$ cat src/rtl/game_pkg.sv
// Shared game constants: hook/line geometry in tenths of a pixel and the hook FSM encoding.
// The color stage imports the same values for the line anchor row/column.
package game_pkg;

  localparam int GAME_SCALE    = 10;
  localparam int GAME_H_HOOK   = 2580;
  localparam int GAME_V_TOP    = 720;
  localparam int GAME_V_BOTTOM = 4700;
  localparam int POS_W         = 14;

  typedef enum logic [2:0] {
    ST_IDLE   = 3'd0,
    ST_DROP   = 3'd1,
    ST_HOLD   = 3'd2,
    ST_REEL   = 3'd3,
    ST_CAUGHT = 3'd4
  } hook_state_e;

endpackage

$ cat src/rtl/tick_gen.sv
// Free-running divider producing a one-cycle tick every TICK_DIV clocks.
// Shared by the hook and fish motion logic so both move on the same frame cadence.
module tick_gen #(
  parameter int TICK_DIV = 1000000
) (
  input  logic clk,
  input  logic rst_n,
  output logic tick
);

  localparam int                CNT_W = $clog2(TICK_DIV);
  localparam logic [CNT_W-1:0]  LAST  = CNT_W'(TICK_DIV - 1);

  logic [CNT_W-1:0] cnt;

  always_ff @(posedge clk) begin
    if (!rst_n)           cnt <= '0;
    else if (cnt == LAST) cnt <= '0;
    else                  cnt <= cnt + CNT_W'(1);
  end

  assign tick = (cnt == LAST);

endmodule

$ cat src/rtl/hook_position_ctrl.sv
// Hook position source for the renderer: cast/drop/hold/reel/caught FSM moving the hook
// vertically on motion ticks, with positions in tenths of a pixel.
module hook_position_ctrl
  import game_pkg::*;
#(
  parameter int TICK_DIV    = 1000000,
  parameter int H_HOOK      = GAME_H_HOOK,
  parameter int V_TOP       = GAME_V_TOP,
  parameter int V_BOTTOM    = GAME_V_BOTTOM,
  parameter int DROP_STEP   = 30,
  parameter int REEL_STEP   = 20,
  parameter int HOOKED_STEP = 10
) (
  input  logic        clk,
  input  logic        rst_n,
  input  logic        cast,
  input  logic        reel,
  input  logic        fish_hit,
  output logic [13:0] h_position,
  output logic [13:0] v_position,
  output logic [2:0]  state,
  output logic        hooked,
  output logic        caught
);

  localparam logic signed [14:0] V_TOP_S  = 15'(V_TOP);
  localparam logic signed [14:0] V_BOT_S  = 15'(V_BOTTOM);
  localparam logic signed [14:0] DROP_S   = 15'(DROP_STEP);
  localparam logic signed [14:0] REEL_S   = 15'(REEL_STEP);
  localparam logic signed [14:0] HOOKED_S = 15'(HOOKED_STEP);
  localparam logic [13:0]        V_TOP_U  = 14'(V_TOP);
  localparam logic [13:0]        V_BOT_U  = 14'(V_BOTTOM);

  hook_state_e       state_q, state_d;
  logic [13:0]       v_q, v_d;
  logic              hooked_q, hooked_d;
  logic              tick;
  logic signed [14:0] v_ext;
  logic signed [14:0] up_step;

  function automatic logic [13:0] clamp_v(input logic signed [14:0] x);
    if (x < V_TOP_S)      return V_TOP_U;
    else if (x > V_BOT_S) return V_BOT_U;
    else                  return x[13:0];
  endfunction

  tick_gen #(.TICK_DIV(TICK_DIV)) u_tick (
    .clk   (clk),
    .rst_n (rst_n),
    .tick  (tick)
  );

  assign v_ext   = $signed({1'b0, v_q});
  assign up_step = hooked_q ? HOOKED_S : REEL_S;

  always_comb begin
    state_d  = state_q;
    v_d      = v_q;
    hooked_d = hooked_q;
    case (state_q)
      ST_IDLE: begin
        v_d = V_TOP_U;
        if (cast) state_d = ST_DROP;
      end
      ST_DROP: begin
        if (tick) v_d = clamp_v(v_ext + DROP_S);
        if (reel)                 state_d = ST_REEL;
        else if (v_d == V_BOT_U)  state_d = ST_HOLD;
      end
      ST_HOLD: begin
        if (reel) state_d = ST_REEL;
      end
      ST_REEL: begin
        if (reel) begin
          if (tick) v_d = clamp_v(v_ext - up_step);
          if (v_d == V_TOP_U) state_d = hooked_q ? ST_CAUGHT : ST_IDLE;
        end else if (hooked_q) begin
          // The fish fights back while the player lets go of the reel.
          if (tick) v_d = clamp_v(v_ext + REEL_S);
        end else begin
          state_d = ST_HOLD;
        end
      end
      ST_CAUGHT: begin
        hooked_d = 1'b0;
        state_d  = ST_IDLE;
      end
      default: state_d = ST_IDLE;
    endcase

    // A hit racing a return to IDLE/CAUGHT is dropped so no stale fish survives the catch.
    if (fish_hit && !hooked_q &&
        (state_q == ST_DROP || state_q == ST_HOLD || state_q == ST_REEL) &&
        state_d != ST_IDLE && state_d != ST_CAUGHT)
      hooked_d = 1'b1;
  end

  always_ff @(posedge clk) begin
    if (!rst_n) begin
      state_q  <= ST_IDLE;
      v_q      <= V_TOP_U;
      hooked_q <= 1'b0;
    end else begin
      state_q  <= state_d;
      v_q      <= v_d;
      hooked_q <= hooked_d;
    end
  end

  assign h_position = 14'(H_HOOK);
  assign v_position = v_q;
  assign state      = state_q;
  assign hooked     = hooked_q;
  assign caught     = (state_q == ST_CAUGHT);

endmodule

$ cat config.mk
export PLATFORM = asap7
export DESIGN_NAME = hook_position_ctrl
export DESIGN_NICKNAME = d
export VERILOG_FILES = /design/src/rtl/game_pkg.sv /design/src/rtl/tick_gen.sv /design/src/rtl/hook_position_ctrl.sv
export SDC_FILE = /design/constraint.sdc
export NUM_CORES = 1
export LEC_CHECK = 0
export BUFFER_PORTS_ARGS = -buffer_cell BUFx3_ASAP7_75t_R
export CAP_MARGIN = 20
export CORE_MARGIN = 1.5
export CORE_UTILIZATION = 55
export CORNER = TC
export CTS_CLUSTER_SIZE = 24
export DETAILED_ROUTE_END_ITERATION = 6
export GPL_TIMING_DRIVEN = 0
export HOLD_SLACK_MARGIN = 5.0
export PLACE_DENSITY = 0.81
export SYNTH_ARGS = -nofsm -noshare
export SYNTH_HDL_FRONTEND = slang
export SYNTH_HIERARCHICAL = 1
export SYNTH_MINIMUM_KEEP_SIZE = 0
export SYNTH_SLANG_ARGS = --single-unit
export TNS_END_PERCENT = 30
$ cat constraint.sdc
# times in ps, capacitances in fF
create_clock -name clk -period 590 [get_ports clk]
set_input_delay 118 -clock clk [delete_from_list [all_inputs] [get_ports clk]]
set_output_delay 118 -clock clk [all_outputs]
set_load 5 [all_outputs]
==> results of run 1 <==
==> sequential cells by signal, indices dropped and copies added, names as in the netlist <==
register,count
u_tick/cnt,20
v_position,14
state,3
hooked,1
==> per-stage QoR <==
stage / hold WS (ps) / utilization [%] / total power, uW
detailed placement: 69.4 / 60.4 / 172
finish: 68.8 / 61.0 / 212
global placement: 69.0 / 60.4 / 171
floorplan: 66.7 / - / 159
CTS: 68.3 / 61.0 / 210
global route: 72.8 / 61.0 / 217
==> cells by family (layout without fill, tap and decap cells) <==
group / count (synthesis) / after routing / share of synthesized area (%)
buf+inv: 88 / 119 / 10.6
compound gates: 153 / 153 / 32.2
simple gates: 218 / 218 / 34.2
flops: 38 / 38 / 18.6
xor+xnor: 16 / 16 / 4.34
other cells: 2 / 14 / 0.147
==> final cells by class <==
class | instances | area [sq um]
flip-flops and latches | 38 | 11.1
repair buffers | 23 | 2.01
clock inverters | 3 | 0.248
well taps | 76 | 2.22
multi-input cells | 387 | 42.0
plain buffers | 53 | 4.74
tie cells | 14 | 0.612
clock buffers | 5 | 0.365
inverters | 35 | 1.55
fillers | 575 | 41.5
==> path summary, 6_finish.rpt <==
path / start / to / depth (start not counted)
setup / recovery: u_tick/cnt[0]$_SDFF_PP0_ / hooked$_SDFFE_PN0P_ / 14
hold / removal: u_tick/cnt[3]$_SDFF_PP0_ / u_tick/cnt[3]$_SDFF_PP0_ / 2
setup reg to reg: u_tick/cnt[0]$_SDFF_PP0_ / hooked$_SDFFE_PN0P_ / 14
hold reg to reg: u_tick/cnt[3]$_SDFF_PP0_ / u_tick/cnt[3]$_SDFF_PP0_ / 2
==> cells in the mapped netlist, types with 15 or more instances <==
cell type / n / area, sq um
AND3x1: 29 / 2.54
BUFx2: 35 / 2.55
NAND2x1: 34 / 2.97
AO21x1: 34 / 2.97
AND2x2: 28 / 2.45
DFFHQNx1: 38 / 11.1
OA211x2: 23 / 2.68
OR3x1: 32 / 2.80
OAI21x1: 15 / 1.75
NOR2x1: 25 / 2.19
OR2x2: 22 / 1.92
OR4x1: 19 / 1.94
OA21x2: 20 / 2.04
INVx1: 34 / 1.49
==> layer usage <==
metal / part of all wire [%] / GRT usage (%) / wire [um] / vias to the layer above
M7: 0 / 0 / 0 / -
M6: 0 / 0 / 0 / 0
M5: 1.8 / 1.38 / 28 / 0
M4: 13 / 3.11 / 205 / 49
M3: 51 / 22.0 / 782 / 441
M2: 33 / 22.1 / 503 / 2731
M1: - / - / - / 1934
==> power by group through the flow <==
stage	clock (uW)	sequential, uW	combinational (uW)
detailed placement	0	84.7	87.3
CTS	41.5	81.2	87.6
global placement	0	84.6	86.7
floorplan	0	84.3	74.7
finish	41.5	81.2	88.9
global route	43.7	81.3	91.5
==> critical path, cell delays in order (launching register included) <==
cell	delay, ps
DFFHQNx1	77
OR5x1	51
BUFx6f	23
OR2x6	29
NOR3x1	11
BUFx2	34
INVx1	33
BUFx2	46
OA21x2	31
AO21x1	25
OR3x1	28
OR4x1	46
OR3x1	32
AO21x1	23
AO21x2	25
==> metrics, run 1 <==
first-pass GRT wire length=2370 um; DIE AREA=180 sq um; reg2reg setup slack=65 ps; most frequent cells in the layout=BUFx2, DFFHQNx1, INVx1, NAND2x1, AO21x1; largest net degree at the start of global routing=15; register area share after synthesis=approximately a fifth; num ports=38; RSZ-0062 raised after global routing=no; Tmin final=525 ps; CTS root buf=BUFx2; critical path type=reg -> reg; leakage power=0.0668 uW; Clock Skew=7.53 ps; DR DRC count=0; final setup TNS=0 ps; core outline area=106 sq um; Synth Instances=515; number of diodes=0; worst hold path class=reg -> reg; status=finished clean; Switch Pwr=approximately 80 uW; die span in x=13.4 um; Post-Syn Area=59.5 sq um; Routed Antenna Nets=0; Iter 0 DRT Violations=between 150 and 200; dpl ws=80.0 ps; pwr/cell area=3260 nW/um^2; Die Ht=roughly 13 um; clock share of power=19.6%; vias per inst=8.13; GRT Resource Usage Total=10.1%; worst vdd ir=1450 uV; Slew Limit Fails=0; power share of the combinational group=42.0%; final setup fails=0; most common cell after layout, fill and taps aside=BUFx2; P&R area growth vs syn=9.02%; post-placement cell count=626; Buffers on Ports=23; vias in the first global route=between 4000 and 5000; clk slew on worst S/H paths=41 ps; switching part of the total=38.4%; Post-CTS Setup Bufs=0; sequential power share=about two fifths; syn_area_per_cell=0.116 sq um; final setup margin=between 60 and 70 ps; Detailed Route WL=1520 um; Fin. Hold Viols=0; Final Cell Area=64.9 sq um; dominant synthesized flop cell=DFFHQNx1; asr flop ratio synth=0%; Max-Cap Viols=0; Yosys warning count=33; #FFs+latches synth=38; CP Data Required Time=647 ps; final std cells w/o fill=634; TritonCTS clock tree=done; CTS Hold Bufs=0; Clock Latency Late Sink=59 ps; CTS resizes=0; Arrival @ worst endpoint=582 ps; layout cell share with drive strength beyond 1=around two fifths; Rows=38; slew margin rel.=69.7%; DR WL/cell=between 2 and 2.5 um; clock tree buffer depth=2; critical path startpoint category=register; CP max FO=10; H-Tree Depth=2; routability congestion estimate=0.634; actual slew at the worst max-slew pin=97.1 ps; DP Wirelength=1170 um; fin nets=around 560; GRT overflow=0; Max Freq=1900 MHz; post-route clock period utilization=89.0%; clock sinks=38; Vias=slightly above 5000; P_int=~130 uW; placed inst area=64.3 sq um; DRT Pass-1 Iters=4; synth unique cells=47; Initial Util=around 56%; cts bufs inserted=5; Crit. End Element=register
Note: power is estimated with default switching activity, not from simulation.
==> run 2, diff against run 1 <==
--- a/config.mk
+++ b/config.mk
@@ -5,6 +5,7 @@
 export SDC_FILE = /design/constraint.sdc
 export NUM_CORES = 1
 export LEC_CHECK = 0
+export ABC_AREA = 1
 export BUFFER_PORTS_ARGS = -buffer_cell BUFx3_ASAP7_75t_R
 export CAP_MARGIN = 20
 export CORE_MARGIN = 1.5
@@ -14,7 +15,7 @@
 export DETAILED_ROUTE_END_ITERATION = 6
 export GPL_TIMING_DRIVEN = 0
 export HOLD_SLACK_MARGIN = 5.0
-export PLACE_DENSITY = 0.81
+export PLACE_DENSITY = 0.8
 export SYNTH_ARGS = -nofsm -noshare
 export SYNTH_HDL_FRONTEND = slang
 export SYNTH_HIERARCHICAL = 1
==> run 2 against run 1 <==
  * Sequential power rose by 2.8%
  * Count of clock-buffer cells in the layout rose by 3
  * Via count rose by 7.1%
  * First-iteration DRC count fell by 15%
  * Register-to-register slack got worse by 14 ps
  * Sequential cell count did not move
  * Worst hold slack improved by 4.0 ps
  * Cell area rose by 23%
  * Non-clock buffer count fell by 17
  * Power rose by 44%
  * Wire length rose by 4.2%
  * Critical endpoint unchanged
  * Largest power group unchanged
==> metrics, run 2 <==
clock sinks=38; final setup TNS=0 ps; clk slew on worst S/H paths=25 ps; CTS resizes=0; CTS root buf=BUFx4; P&R area growth vs syn=8.50%; H-Tree Depth=2; pwr/cell area=3830 nW/um^2; post-route clock period utilization=91.3%; TritonCTS clock tree=done; Yosys top cell by area=DFFHQNx1; P_int=178 uW; Synth Instances=668; DR DRC count=0; DR WL/cell=approximately 2 um; largest net degree at the start of global routing=13; vias in the first global route=approximately 5100; fin nets=715; Clock Latency Late Sink=approximately 57 ps; DIE AREA=212 sq um; CP Data Required Time=632 ps; GRT overflow=0; clock tree buffer depth=2; syn_area_per_cell=0.110 sq um; status=finished clean; Yosys warning count=33; Max stage delay on crit path=around 77 ps; Detailed Route WL=about 1600 um; Vias=5523; Initial Util=56.4%; routability congestion estimate=approximately 0.57; DP Wirelength=1310 um; Routed Antenna Nets=0; most frequent cell after synthesis=NOR2x1; switching part of the total=between 40% and 50%; asr flop ratio synth=0%; CTS Hold Bufs=0; final setup fails=0; Tmin final=539 ps; RSZ-0062 raised after global routing=no; multi-input logic area=54.5 sq um; Crit. End Element=register; cts bufs inserted=5; most frequent cells in the layout=NOR2x1, INVx1, NAND2x1; Fin. Hold Viols=0; Max-Cap Viols=0; slew margin rel.=65.1%; power share of the combinational group=49.7%; critical path startpoint category=register; Slew Limit Fails=0; dominant synthesized flop cell=DFFHQNx1; worst hold path class=reg -> reg; Post-Syn Area=73.6 sq um; synth unique cells=42; Arrival @ worst endpoint=581 ps; actual slew at the worst max-slew pin=112 ps; num ports=38; most common cell after layout, fill and taps aside=NOR2x1; top cells by area, synth=DFFHQNx1, NOR2x1, NAND2x1; max reg flops=20; Max Freq=1860 MHz; #FFs+latches synth=38; number of diodes=0; die span in x=14.6 um; most frequent cells after synthesis=NOR2x1, INVx1, NAND2x1; Fillers=701; Die Ht=about 15 um; Final Util=61.2%; first-pass GRT wire length=2530 um; Slowest-stage cell, CP=DFFHQNx1; dpl ws=60.1 ps; layout cell share with drive strength beyond 1=26.3%; Hold Slack=72.8 ps; Tot Pwr=a little over 300 uW; Clock Skew=between 4 and 5 ps; register area share after synthesis=between 15 and 20%; vias per inst=6.95; Seq. cell area=11.1 sq um; sequential power share=27.3%; most frequent CP cell=OAI21x1; DRT Pass-1 Iters=4; Rows=42; CP max FO=10; Iter 0 DRT Violations=129; Buffers on Ports=23; largest register by flop count=u_tick/cnt; worst vdd ir=1890 uV; top-area cell type share of the netlist area=15.1%; core outline area=130 sq um; clock share of power=22.9%; Switch Pwr=~130 uW; final setup margin=51.4 ps; Post-CTS Setup Bufs=0; leakage power=0.0781 uW; critical path type=reg -> reg; reg2reg setup slack=about 51 ps; critical-path cell list=BUFx6f -> AOI21x1 -> NOR2x2 -> OAI21x1 -> NOR2x2 -> AND2x4 -> OAI21x1 -> NOR3x1 -> AOI21x1 -> OAI21x1 -> OAI21x1 -> NOR2x1 -> NAND3x1 -> OAI21x1 -> NAND2x1 -> OAI21x1 -> AOI21x1; GRT Resource Usage Total=9.09%
-- run 2: cell types whose count changed after synthesis, moves of 20 or more --
cell / before / now
OAI21x1: 15 / 56
NAND3x1: 1 / 26
AOI21x1: 8 / 50
XOR2x2: 4 / 30
INVx1: 34 / 90
OR2x2: 22 / 2
OR3x1: 32 / 9
NOR2x1: 25 / 95
OA211x2: 23 / 2
NAND2x1: 34 / 80
-- run 2: through the flow --
stage          cells  area, sq um
4_1_cts          795         79.8
2_1_floorplan    680         74.1
3_5_place_dp     787         78.6
3_3_place_gp     787         78.6
6_report         795         79.8
5_1_grt          795         79.8
-- run 2: worst paths after layout --
path | start | to | cells after the start
min | u_tick/cnt[19]$_SDFF_PP0_ | u_tick/cnt[19]$_SDFF_PP0_ | 3
min reg2reg | u_tick/cnt[19]$_SDFF_PP0_ | u_tick/cnt[19]$_SDFF_PP0_ | 3
max reg2reg | v_position[2]$_SDFFE_PN0P_ | hooked$_SDFFE_PN0P_ | 17
max | v_position[2]$_SDFFE_PN0P_ | hooked$_SDFFE_PN0P_ | 17
-- run 2: worst max-delay path: cells and delay by family (launching register included) --
family                 cells  cell delay, ps
AOI/OAI and AO/OA          9             234
DFF                        1              77
buffers and inverters      1              35
and+or+nand+nor            7             171
-- run 2: cell type report --
type,count,area share (%)
Tap cell,84,3.07
Clock buffer,8,1.59
Sequential cell,38,13.9
Inverter,100,5.77
Tie cell,14,0.767
Multi-Input combinational cell,492,68.2
Buffer,36,4.18
Timing Repair Buffer,23,2.52
-- run 2: metal layers --
| layer | vias up | GRT usage [%] | routed length (um) |
|---|---|---|---|
| M1 | 2195 | - | - |
| M2 | 2920 | 21.8 | 595 |
| M3 | 353 | 18.1 | 757 |
| M4 | 55 | 2.08 | 186 |
| M5 | 0 | 1.96 | 44 |
| M6 | 0 | 0 | 0 |
| M7 | - | 0 | 0 |
-- run 2: cell families (layout without fill, tap and decap cells) --
logic type	after synthesis	count (layout)	share of synthesized area, %
AOI/OAI and AO/OA	170	170	26.1
xor gates and xnor gates	35	35	7.63
buffers and inverters	136	167	10.8
DFF	38	38	15.1
other	2	14	0.119
and+or+nand+nor	287	287	40.3
-- run 2: power by group through the flow --
stage	logic, uW	clock network (uW)	registers, uW
after floorplan	132	0	86.3
after global placement	149	0	86.7
after detailed placement	151	0	86.7
after CTS	151	71.1	83.5
after global routing	158	72.9	83.7
final	152	70.1	83.5
==> run 3, diff against run 2 <==
--- a/config.mk
+++ b/config.mk
@@ -9,13 +9,13 @@
 export BUFFER_PORTS_ARGS = -buffer_cell BUFx3_ASAP7_75t_R
 export CAP_MARGIN = 20
 export CORE_MARGIN = 1.5
-export CORE_UTILIZATION = 55
+export CORE_UTILIZATION = 50
 export CORNER = TC
 export CTS_CLUSTER_SIZE = 24
 export DETAILED_ROUTE_END_ITERATION = 6
 export GPL_TIMING_DRIVEN = 0
 export HOLD_SLACK_MARGIN = 5.0
-export PLACE_DENSITY = 0.8
+export PLACE_DENSITY = 0.75
 export SYNTH_ARGS = -nofsm -noshare
 export SYNTH_HDL_FRONTEND = slang
 export SYNTH_HIERARCHICAL = 1
==> run 3 against run 2 <==
  * Critical path depth unchanged
  * Clock skew rose by 0.71 ps
  * Worst hold slack worse by 0.57 ps
  * Cell count grew 0.50%
  * Sequential power about the same
  * Non-clock buffer count unchanged
  * Count of clock-buffer cells in the layout unchanged
  * Wire length is 0.69% lower
  * Largest power group unchanged
==> metrics, run 3 (synthesis gave the netlist of run 2 again) <==
status=finished clean; DIE AREA=229 sq um; GRT Resource Usage Total=8.38%; CP Data Required Time=632 ps; CTS Hold Bufs=0; Hold Crit Depth=3; critical path type=reg -> reg; Post-CTS Setup Bufs=0; DP Wirelength=1320 um; CP max FO=10; num ports=38; Max Freq=1870 MHz; switching part of the total=41.5%; clk slew on worst S/H paths=26 ps; Iter 0 DRT Violations=52; cts bufs inserted=5; Slew Limit Fails=0; Clock Latency Late Sink=58 ps; Crit. End Element=register; first-pass GRT wire length=2490 um; worst hold path class=reg -> reg; DRT Pass-1 Iters=2; Tot Pwr=305 uW; Slowest-stage cell, CP=DFFHQNx1; routability congestion estimate=0.581; post-route clock period utilization=90.6%; number of diodes=0; GRT overflow=0; HP Start=u_tick/cnt[19]$_SDFF_PP0_; clock share of power=22.9%; delay-heaviest family, CP=compound AO/OA/AOI/OAI gates; CTS root buf=BUFx4; CTS resizes=0; power share of the combinational group=49.7%; max reg flops=20; Fin. Hold Viols=0; leakage power=0.0781 uW; layout cell share with drive strength beyond 1=26.3%; Buf+Inv Stages, Crit Path=1; Max stage delay on crit path=~76 ps; Rows=between 40 and 50; die span in x=15.1 um; P&R area growth vs syn=8.66%; Clock Skew=4.79 ps; Arrival @ worst endpoint=577 ps; sequential power share=27.4%; most common cell after layout, fill and taps aside=NOR2x1; critical path startpoint category=register; vias in the first global route=about 5000; actual slew at the worst max-slew pin=112 ps; P_int=178 uW; Die Ht=15.1 um; clock tree buffer depth=2; TritonCTS clock tree=done; reg2reg setup slack=55 ps; DR DRC count=0; Routed Antenna Nets=0; largest net degree at the start of global routing=13; H-Tree Depth=2; fin nets=715; final setup TNS=0 ps; most frequent cells in the layout=NOR2x1, INVx1, NAND2x1; Switch Pwr=between 100 and 150 uW; pwr/cell area=3810 nW/um^2; DR WL/cell=1.97 um; Hold Path End=u_tick/cnt[19]$_SDFF_PP0_; worst vdd ir=approximately 1400 uV; reg2reg end=hooked$_SDFFE_PN0P_; slew margin rel.=approximately 65%; Max-Cap Viols=0; core outline area=144 sq um; RSZ-0062 raised after global routing=no; critical-path cell list=BUFx6f -> AOI21x1 -> NOR2x2 -> OAI21x1 -> NOR2x2 -> AND2x4 -> OAI21x1 -> NOR3x1 -> AOI21x1 -> OAI21x1 -> OAI21x1 -> NOR2x1 -> NAND3x1 -> OAI21x1 -> NAND2x1 -> OAI21x1 -> AOI21x1; Tmin final=535 ps; FF-to-FF path depth=17; Vias=roughly 5500; Buffers on Ports=23; largest register by flop count=u_tick/cnt; most frequent CP cell=OAI21x1; final setup fails=0; reg2reg start=v_position[2]$_SDFFE_PN0P_; clock sinks=38; Initial Util=approximately half; crit path launch=v_position[2]$_SDFFE_PN0P_; Detailed Route WL=1570 um; vias per inst=6.92
[run 3: power by group through the flow]
stage / clock network, uW / registers [uW] / logic, uW
floorplan: 0 / 86.3 / 132
global placement: 0 / 86.7 / 149
detailed placement: 0 / 86.7 / 150
CTS: 70.8 / 83.4 / 151
global route: 72.8 / 83.6 / 158
finish: 69.7 / 83.5 / 152
[run 3: routing by layer]
metal	vias up	routed length, um	GRT usage [%]	part of all wire, %
M6	0	0	0	0
M4	37	171	1.48	11
M7	-	0	0	0
M5	0	26	1.41	1.7
M3	329	764	16.8	49
M1	2195	-	-	-
M2	2969	609	20.5	39
[run 3: worst min-delay path, delay by kind of cell (launching register included)]
kind / cells / cell delay [ps]
AOI/OAI and AO/OA: 2 / 17
DFF: 1 / 60
buffers and inverters: 1 / 11
[run 3: cell type report]
cell class / instances / area (sq um)
clock buffers: 8 / 1.27
tie cells: 14 / 0.612
repair buffers: 23 / 2.01
flip-flops and latches: 38 / 11.1
inverters: 100 / 4.61
multi-input cells: 492 / 54.5
plain buffers: 36 / 3.34
well taps: 88 / 2.57
fillers: 790 / 63.8
[run 3: worst max path at each step]
stage | cells past startpoint | slack (ps) | endpoint
detailed placement | 17 | 64 | hooked$_SDFFE_PN0P_
CTS | 17 | 60 | hooked$_SDFFE_PN0P_
global placement | 17 | 71 | hooked$_SDFFE_PN0P_
floorplan | 17 | 110 | hooked$_SDFFE_PN0P_
global route | 17 | 35 | hooked$_SDFFE_PN0P_
finish | 17 | 55 | hooked$_SDFFE_PN0P_
[run 3: per-stage QoR]
stage / instance area [sq um] / worst slack, ps / util (%) / instances / hold slack [ps]
2_1_floorplan: 74.1 / 110 / - / 680 / 69.0
3_3_place_gp: 78.7 / 71.4 / 54.7 / 791 / 71.0
3_5_place_dp: 78.7 / 64.3 / 54.7 / 791 / 72.7
4_1_cts: 79.9 / 60.5 / 55.6 / 799 / 72.5
5_1_grt: 79.9 / 34.9 / 55.6 / 799 / 75.6
6_report: 79.9 / 55.3 / 55.6 / 799 / 72.2
